<file path="config.mk">
export PLATFORM = ihp-sg13g2
export DESIGN_NAME = bcd_seq_counter
export DESIGN_NICKNAME = d
export VERILOG_FILES = /design/src/rtl/bcd_seq_counter.sv
export SDC_FILE = /design/constraint.sdc
export NUM_CORES = 1
export LEC_CHECK = 0
export BUFFER_PORTS_ARGS = -buffer_cell sg13g2_buf_2
export CORE_MARGIN = 24
export CORE_UTILIZATION = 60
export DETAILED_ROUTE_END_ITERATION = 10
export MAX_ROUTING_LAYER = Metal4
export PLACE_DENSITY = 0.83
export SLEW_MARGIN = 40
export SYNTH_ARGS = -nofsm -noshare
export SYNTH_HDL_FRONTEND = slang
export SYNTH_SLANG_ARGS = --single-unit
export TNS_END_PERCENT = 5
</file>
<file path="constraint.sdc">
create_clock -name clk -period 3.1 [get_ports clk]
set_clock_uncertainty 0.05 [all_clocks]
set_input_delay 0.465 -clock clk [delete_from_list [all_inputs] [get_ports clk]]
set_output_delay 0.465 -clock clk [all_outputs]
set_load 0.005 [all_outputs]
</file>
<file path="src/rtl/bcd_seq_counter.sv">
// bcd_seq_counter: two-digit BCD up/down counter with prescaled stepping.
// A prescaler divides clk into count steps; each step moves the BCD value
// one position through [MIN_VAL, MAX_VAL] in the up_dn direction, wrapping
// at the range ends. start/stop run or halt stepping; load forces a clamped
// value.
// Ports:
//   clk       system clock, rising edge
//   rst       asynchronous reset, active-low
//   start     pulse: enter RUN
//   stop      pulse: enter STOP (wins over start)
//   up_dn     1 = count up, 0 = count down
//   load      pulse: load clamped load_val (wins over a step)
//   load_val  binary load value 0..127
//   tens      BCD tens digit (registered)
//   ones      BCD ones digit (registered)
//   tick      one-cycle pulse with each new step/load value
//   wrap      one-cycle pulse with tick when a step wrapped
//   running   1 while in RUN
module bcd_seq_counter #(
    parameter int unsigned CLK_DIV = 25000000,
    parameter int unsigned MIN_VAL = 0,
    parameter int unsigned MAX_VAL = 14
) (
    input  logic       clk,
    input  logic       rst,
    input  logic       start,
    input  logic       stop,
    input  logic       up_dn,
    input  logic       load,
    input  logic [6:0] load_val,
    output logic [3:0] tens,
    output logic [3:0] ones,
    output logic       tick,
    output logic       wrap,
    output logic       running
);

    localparam int unsigned PW = (CLK_DIV > 2) ? $clog2(CLK_DIV) : 1;
    localparam logic [PW-1:0] PRE_LAST = PW'(CLK_DIV - 1);
    localparam logic [3:0] MIN_T = 4'(MIN_VAL / 10);
    localparam logic [3:0] MIN_O = 4'(MIN_VAL % 10);
    localparam logic [3:0] MAX_T = 4'(MAX_VAL / 10);
    localparam logic [3:0] MAX_O = 4'(MAX_VAL % 10);
    localparam logic [6:0] MIN_B = 7'(MIN_VAL);
    localparam logic [6:0] MAX_B = 7'(MAX_VAL);

    // Elaboration-time parameter sanity check
    if (CLK_DIV < 2 || MIN_VAL > MAX_VAL || MAX_VAL > 99) begin : g_param_check
        $error("bcd_seq_counter: illegal CLK_DIV/MIN_VAL/MAX_VAL");
    end

    typedef enum logic {
        ST_STOP = 1'b0,
        ST_RUN  = 1'b1
    } state_t;

    state_t        state;
    state_t        state_next;
    logic [PW-1:0] presc;
    logic [PW-1:0] presc_next;
    logic          step_c;
    logic [3:0]    step_tens;
    logic [3:0]    step_ones;
    logic          step_wrap;
    logic [6:0]    clamped;
    logic [6:0]    rem;
    logic [3:0]    ld_tens;
    logic [3:0]    ld_ones;

    // State register
    always_ff @(posedge clk or negedge rst) begin
        if (!rst) begin
            state <= ST_STOP;
        end else begin
            state <= state_next;
        end
    end

    // Next state, step enable and prescaler update
    always_comb begin
        state_next = state;
        step_c     = 1'b0;
        presc_next = '0;
        case (state)
            ST_STOP: begin
                if (start) begin
                    state_next = ST_RUN;
                end
            end
            ST_RUN: begin
                if (stop) begin
                    state_next = ST_STOP;
                end else begin
                    step_c = (presc == PRE_LAST);
                    if (!step_c && !load) begin
                        presc_next = presc + PW'(1);
                    end
                end
            end
            default: state_next = ST_STOP;
        endcase
    end

    // Next BCD value for a step, with wrap at the range ends
    always_comb begin
        step_tens = tens;
        step_ones = ones;
        step_wrap = 1'b0;
        if (up_dn) begin
            if (tens == MAX_T && ones == MAX_O) begin
                step_tens = MIN_T;
                step_ones = MIN_O;
                step_wrap = 1'b1;
            end else if (ones == 4'd9) begin
                step_ones = 4'd0;
                step_tens = tens + 4'd1;
            end else begin
                step_ones = ones + 4'd1;
            end
        end else begin
            if (tens == MIN_T && ones == MIN_O) begin
                step_tens = MAX_T;
                step_ones = MAX_O;
                step_wrap = 1'b1;
            end else if (ones == 4'd0) begin
                step_ones = 4'd9;
                step_tens = tens - 4'd1;
            end else begin
                step_ones = ones - 4'd1;
            end
        end
    end

    // Clamp load_val, then binary-to-BCD by weighted compare/subtract (80/40/20/10)
    always_comb begin
        clamped = load_val;
        if (load_val <= MIN_B) begin
            clamped = MIN_B;
        end else if (load_val >= MAX_B) begin
            clamped = MAX_B;
        end
        rem     = clamped;
        ld_tens = 4'd0;
        if (rem >= 7'd80) begin
            rem     = rem - 7'd80;
            ld_tens = ld_tens | 4'd8;
        end
        if (rem >= 7'd40) begin
            rem     = rem - 7'd40;
            ld_tens = ld_tens | 4'd4;
        end
        if (rem >= 7'd20) begin
            rem     = rem - 7'd20;
            ld_tens = ld_tens | 4'd2;
        end
        if (rem >= 7'd10) begin
            rem     = rem - 7'd10;
            ld_tens = ld_tens | 4'd1;
        end
        ld_ones = rem[3:0];
    end

    // Datapath and output registers
    always_ff @(posedge clk or negedge rst) begin
        if (!rst) begin
            presc   <= '0;
            tens    <= MIN_T;
            ones    <= MIN_O;
            tick    <= 1'b0;
            wrap    <= 1'b0;
            running <= 1'b0;
        end else begin
            presc   <= presc_next;
            running <= (state_next == ST_RUN);
            tick    <= load | step_c;
            wrap    <= !load && step_c && step_wrap;
            if (load) begin
                tens <= ld_tens;
                ones <= ld_ones;
            end else if (step_c) begin
                tens <= step_tens;
                ones <= step_ones;
            end
        end
    end

endmodule

</file>
==> results of run 1 <==
==> power by group through the flow <==
stage | logic, mW | registers, mW | clock network, mW
6_report | 0.0626 | 0.636 | 0.215
5_1_grt | 0.0707 | 0.636 | 0.237
4_1_cts | 0.0621 | 0.636 | 0.218
2_1_floorplan | 0.0337 | 0.644 | 0
3_3_place_gp | 0.0605 | 0.643 | 0
3_5_place_dp | 0.0617 | 0.643 | 0
==> stage by stage <==
step	setup slack [ps]	utilization	total power [mW]	hold slack [ps]	std cells
2_1_floorplan	1630	-	0.678	229	255
3_3_place_gp	1410	0.681	0.704	235	284
3_5_place_dp	1380	0.681	0.705	237	284
4_1_cts	1370	0.706	0.917	249	297
5_1_grt	1170	0.706	0.944	265	297
6_report	1340	0.706	0.914	247	297
==> registers in the layout, indices dropped and copies added (netlist names) <==
register  flops
presc        25
ones          4
tens          4
running       1
tick          1
wrap          1
==> synth_stat cells (5+ instances only) <==
cell type,instances
sg13g2_nor2_1,35
sg13g2_a21oi_1,12
sg13g2_nand4_1,8
sg13g2_nand2_1,16
sg13g2_nand2b_1,7
sg13g2_nand3_1,15
sg13g2_nor3_1,9
sg13g2_buf_1,12
sg13g2_xnor2_1,9
sg13g2_inv_1,15
sg13g2_o21ai_1,17
sg13g2_and2_1,5
sg13g2_dfrbpq_1,36
sg13g2_nor4_1,9
sg13g2_and4_1,5
sg13g2_xor2_1,17
==> kinds of logic after synthesis <==
family / Yosys count
AOI/OAI and AO/OA: 36
xor gates and xnor gates: 26
buffers and inverters: 29
DFF: 36
and+or+nand+nor: 128
==> final cells by class <==
cell class | instances | area (um2)
clock buffers | 9 | 131
clock inverters | 4 | 21.8
inverters | 15 | 81.6
multi-input cells | 190 | 1930
flip-flops and latches | 36 | 1760
fillers | 295 | 1780
repair buffers | 43 | 354
==> worst paths after layout <==
| kind | end | cells after the start |
|---|---|---|
| setup / recovery | tens[2] | 6 |
| min in group asynchronous | presc[11] | 1 |
| max in group asynchronous | presc[9] | 4 |
| setup reg to reg | tens[2] | 6 |
| hold reg to reg | running | 1 |
| hold / removal | running | 1 |
==> placed cells by master (no fill, tap or decap) <==
cell type        instances
sg13g2_nand4_1           8
sg13g2_a21o_1            1
sg13g2_and4_1            5
sg13g2_nand3b_1          1
sg13g2_and4_2            1
sg13g2_nor2b_1           2
sg13g2_nor2_1           35
sg13g2_buf_1            20
sg13g2_nor3_2            1
sg13g2_or2_1             1
sg13g2_xor2_1           17
sg13g2_nand3_1          15
sg13g2_or2_2             2
sg13g2_nor3_1            9
sg13g2_or3_1             2
sg13g2_and3_1            3
sg13g2_or3_2             3
sg13g2_nand2b_1          7
sg13g2_inv_1            19
sg13g2_buf_2            23
sg13g2_dfrbpq_1         36
sg13g2_or4_1             1
sg13g2_nand2_1          16
sg13g2_o21ai_1          17
sg13g2_a21oi_1          12
sg13g2_a22oi_1           2
sg13g2_and2_1            5
sg13g2_nor4_1            9
sg13g2_nor2_2            2
sg13g2_buf_4             9
sg13g2_xnor2_1           9
sg13g2_a221oi_1          4
==> per-layer routing <==
layer,track usage,share of wire,vias to the layer above
Metal3,0.0974,0.46,36
Metal4,0.000860,0.028,0
Metal1,-,-,987
Metal5,-,0,-
Metal2,0.148,0.51,868
==> flow_results.org, run 1 <==
** Floorplan
- Initial Utilization :: 0.642
- Die area :: 16500 um2
- The floorplan step defined a core boundary enclosing between 6000 and 7000 um2.
- During tapcell insertion the tool placed 0 well taps.
- Row count :: 20
- Die H :: roughly 130 um
- Die width :: ~130 um
- Pin placement for this block handled 24 I/O pins.

** Global routing
- The number of global-route vias before repair was ~1900.
- The first global-routing pass estimated around 11000 um of wire.
- Number of antenna violations at the first check in global routing :: 0
- The total overflow left after global routing is 0.
- Global routing usage summed across all routing layers :: 0.0834
- Pin count of the biggest net entering global routing :: 9

** Yosys
- After synthesis, the largest family of logic cells by area is simple AND/OR/NAND/NOR gates.
- Number of warnings issued by yosys :: 1
- For this run, the leading register cell type out of synthesis is sg13g2_dfrbpq_1.
- After synthesis the netlist holds a flip-flop and latch count of 36.
- Of the post-synthesis cell area, the part taken by muxes is 0.
- Area share of the leading cell type in the synthesized netlist :: 0.453
- For this run, the register share of the synthesized area comes to 0.453.
- Number of distinct library cells after synthesis :: 32
- Mean instance size in the synthesized netlist :: between 15 and 20 um2
- Synth Cell Area :: just under 4000 um2
- Synthesis handed over a netlist of around 260 instances.
- Counting every net in the synthesized netlist gives 268.
- Leading area contributor after synthesis :: sg13g2_dfrbpq_1
- By area the synthesized netlist is led by sg13g2_dfrbpq_1, sg13g2_nor2_1, sg13g2_xor2_1, sg13g2_o21ai_1, sg13g2_nand3_1.
- Post-synthesis xor/xnor area fraction :: 0.0970
- Post-synthesis share of cell area spent on and, or, nand and nor gates :: 0.306
- The area fraction in compound gates after synthesis came to 0.0914.

** Hold path
- Hold WC Path Type :: register to register
- Launch instance of the worst min-delay path :: running

** Clock network
- The later pin in the worst-skew pair is clocked with a latency of roughly 220 ps.
- Quantity of hold-fixing buffers added after cts :: 0
- CTS Sinks :: 36
- TritonCTS built the clock tree.
- Clock-pin slew was measured on the worst setup and hold paths at about 40 ps.
- Post-CTS Setup Bufs :: 0
- Number of instances resized during post-cts repair :: 0
- H-tree depth :: 3
- In this run, CTS created clock tree buffers numbering 9.
- CTS placed an instance of sg13g2_buf_4 at the clock tree root.
- Bufs on Longest Clock Path :: 2

** Timing
- For the pin with the worst max-slew slack, the measured transition is 380 ps.
- Final TNS setup :: 0 ps
- RSZ-0062 raised after global routing :: no
- Period Utilization, post-route :: 0.568
- The number of hold violations in the final report came to 0.
- Setup violations remaining at the end of the flow were counted as 0.
- Worst rel slew slack :: 0.848
- The clock period could shrink to roughly 1800 ps.
- Fmax :: 567 MHz
- Pins over their fanout limit :: 0
- Max-slew violation count :: 0

** Worst setup path
- The critical path starts at presc[0].
- Buffering stage count on the worst path with inverters included :: 0
- The worst setup path is launched from a register.
- Type of destination of the critical path :: register
- CP cell instances :: nand4_1 > nor2_2 > nand4_1 > nor2_2 > o21ai_1 > a221oi_1
- Setup slack of the worst register-to-register path :: around 1300 ps
- Crit path arrival time :: 1800 ps
- On the worst path, the slowest cell contributes a delay of 350 ps.
- Slowest library cell on the worst path :: sg13g2_nand4_1
- At the worst endpoint, the required time is approximately 3100 ps.
- Cell family with most CP delay :: simple AND/OR/NAND/NOR gates
- The startpoint identified for the worst register-to-register timing path is presc[0].
- Type of the worst setup path :: register to register
- Maximum fanout along the worst path :: 8

** Finish
- Nets :: roughly 310
- Of the cells placed in the final design, the portion with a size suffix greater than 1 is 0.138.
- Relative to the synthesized area, the layout overhead comes to 9.93%.
- The repair_antennas step left the layout with diodes totalling 0.
- After routing the design area is about 4300 um2.

** Route
- The detail route stage leaves a number of antenna-violating nets equal to 0.
- Average vias per placed instance :: 6.37
- Wires add up to 6760 um.
- Count of vias placed by the detailed router :: between 1500 and 2000
- DRC violation count after routing :: 0
- The first routing iteration left 106 violations.
- Routed wire length on Metal3 :: 3130 um
- DR WL Metal4 :: 192 um
- WL Metal2 :: between 3000 and 4000 um
- Dividing the detail-routed wire length by the instance count gives between 20 and 25 um.
- Before antenna repair, the detailed router went through 4 iterations.

** Pwr
- In this run the power density over the cells is 214 nW/um2.
- Net switching component of the power :: 0.148 mW
- Of the total power, registers draw 0.696.
- VDD IR-drop max :: about 1.6 mV
- Fraction of power consumed by combinational cells :: 0.068
- Of the total power, the share spent switching nets is 0.161.
- Internal :: between 0.7 and 0.8 mW
- Static leakage :: around 130 nW
- The share of total power dissipated in the clock network is 0.235.

** Place
- HPWL after DPL :: between 5000 and 6000 um
- At the end of routability-driven placement, the weighted congestion stood at a little over 0.6.
- PortBufs :: 23
- Summing all placed instances gives a cell area of between 4000 and 5000 um2.

** Outcome
- Outcome :: finished clean

** Run
- Max-cap violations :: 0
(Power assumes the default switching activity.)
==> inputs of run 2 (changes only) <==
Settings changed: CORE_UTILIZATION 60 to 59, PLACE_DENSITY 0.83 to 0.82.
Clock period 3.1 ns to 1.8 ns, I/O delays scaled along.
==> run 2 against run 1 <==
  * Worst hold slack got worse by 75 ps
  * Highest routed layer unchanged
  * Via count decreased by 2.6%
  * Sequential cell count is the same
  * Final cell count increased by 1.7%
  * Fmax increased by 9.3%
  * Global-route usage barely moved
  * Sequential share of layout area decreased by 0.42 points
  * Worst setup slack worse by 1100 ps
  * Core utilization fell by 0.13 points
==> flow_results.org, run 2 (synthesized netlist as in run 1, its figures left out) <==
** Global routing
- In this run the most used layer during global routing was Metal2.
- Pin count of the biggest net entering global routing :: 9
- Wire length of the first global-routing pass :: 11300 um
- The number of antenna violations at the first check in global routing is 0.
- Metal3 track demand over resource in global routing :: 0.0976
- Global-route Metal2 utilization :: 0.147
- The total overflow left after global routing is 0.
- In the global route stage, overall resource usage came out at 0.0830.
- The number of global-route vias before repair was ~2000.
- Metal4 layer usage reported by global route :: 0

** Worst setup path
- Startpoint kind of the worst setup timing path :: register
- The critical path is of the register to register type.
- Worst endpoint required time :: about 1800 ps
- Setup slack of the worst register-to-register path :: around 190 ps
- Type of destination of the critical path :: register
- Crit path arrival time :: about 1600 ps
- Maximum fanout along the worst path :: 6

** Timing
- Worst-Margin Slew :: slightly below 300 ps
- Summed over all failing endpoints, the final setup total negative slack is 0 ps.
- Setup violation total in the final timing report :: 0
- Setup repair after global routing left no endpoint under its margin.
- Max-slew violation count :: 0
- Period Utilization, post-route :: 0.895
- Across all hold checks on the routed design, the worst slack comes to approximately 170 ps.
- The max-fanout violation count is 0.
- Minimum setup slack in the final design :: between 150 and 200 ps
- The smallest clock period supported by the final layout is computed as ~1600 ps.
- Worst rel slew slack :: 0.883
- Final Hold Viols :: 0
- Fmax :: ~620 MHz

** Clock network
- TritonCTS built the clock tree.
- Post-CTS timing repair inserted 0 buffers for setup.
- Clock-pin slew was measured on the worst setup and hold paths at ~40 ps.
- H-tree depth :: 3
- Total clock buffers created by CTS :: 9
- The later pin in the worst-skew pair is clocked with a latency of 220 ps.
- Once the clock tree was built, the resizer swapped 0 gates to a different size.
- The longest clock path from root to sink contains 2 buffers.
- Quantity of hold-fixing buffers added after cts :: 0
- CTS Sinks :: 36
- Cell chosen for the clock root :: sg13g2_buf_4

** Finish
- Nets :: roughly 310
- Leading cell type in the layout, fill and taps excluded :: sg13g2_dfrbpq_1
- The finished cells cover about 4300 um2.
- The register with the most flip-flops in the layout has 25 of them.
- The layout has ~310 filler cells.
- Of the cells placed in the final design, the portion with a size suffix greater than 1 is 0.139.
- In the layout the commonest cells are sg13g2_dfrbpq_1, sg13g2_nor2_1, sg13g2_buf_1.
- The largest registers in the layout are presc (25), ones (4), tens (4).
- Diode insertion count for antenna repair :: 0
- Largest reg by FF count :: presc
- Final std cells w/o fill :: 302
- For this run, the share of the core covered by cells in the final layout is 0.704.
- The area growth from synthesis to layout is 11.1%.

** Route
- Average vias per placed instance :: around 6.1
- Count of vias placed by the detailed router :: around 1800
- DRC violation count after routing :: 0
- Detail-routed net length per standard cell :: around 22 um
- The final layout contains routed wiring with a total length of 6720 um.
- The detail route stage leaves a number of antenna-violating nets equal to 0.
- Number of search-and-repair iterations in the first detailed-routing pass :: 4
- For this block, the initial DRC count from the detailed router was ~110.

** Floorplan
- Row count :: 20
- Number of tap cells added at floorplan :: 0
- Initial Utilization :: 0.634
- Die area :: around 17000 um2
- The die is 129 um wide.
- The region available for standard cell placement spans 6130 um2.
- Die H :: ~130 um
- In this run the count of I/O pins placed on the die edge is 24.

** Pwr
- In this run the power density over the cells is ~360 nW/um2.
- For this design the static power due to leakage is approximately 130 nW.
- VDD IR-drop max :: between 6 and 7 mV
- The design draws approximately 1.6 mW.

** Place
- Cell area reported after detailed placement :: 4140 um2
- At the end of routability-driven placement, the weighted congestion stood at ~0.59.
- PortBufs :: 23
- HPWL after DPL :: a little over 5000 um
- Before CTS, the worst setup slack after placement is 128 ps.
- Placed insts :: about 290

** Outcome
- Outcome :: finished clean

** Hold path
- Hold WC Path Type :: input pin to register

** Run
- Max-cap violations :: 0
## run 2: cell types whose count changed in the layout (fill, tap and decap cells not counted), sizes merged
cell / delta
buf: +5
## run 2: final cells by class
class                      instances  area, um2  share of cell area
clock buffer                       9        131              0.0302
clock inverter                     4       21.8             0.00504
inverter                          15       81.6              0.0189
multi-input combinational        190       1930               0.446
sequential                        36       1760               0.408
timing repair buffer              48        397              0.0920
## run 2: critical path: stages, from the launching register on
cell	delay [ps]
sg13g2_dfrbpq_1	240
sg13g2_nand4_1	170
sg13g2_nor4_1	200
sg13g2_nand4_1	230
sg13g2_nor4_1	290
sg13g2_nor2_1	110
sg13g2_inv_1	50
sg13g2_a21oi_1	60
sg13g2_a221oi_1	80
## run 2: per-layer routing
layer,vias to the layer above,wire (um),part of all wire
Metal1,1000,-,-
Metal2,811,3540,0.53
Metal3,31,3030,0.45
Metal4,0,143,0.021
Metal5,-,0,0
## run 2: report_power, final
part / switching [mW] / total (mW) / internal (mW)
Sequential: 0.00946 / 1.10 / 1.09
Combinational: 0.0635 / 0.104 / 0.0410
Clock: 0.182 / 0.371 / 0.190
Total: 0.255 / 1.57 / 1.32
## run 2: path summary, 6_finish.rpt
path / from / endpoint / cells past startpoint
hold / removal: start / running / 3
min in group asynchronous: rst / presc[13] / 1
setup / recovery: presc[11] / ones[3] / 8
max in group asynchronous: rst / tick / 3
hold reg to reg: ones[3] / ones[3] / 2
setup reg to reg: presc[11] / ones[3] / 8
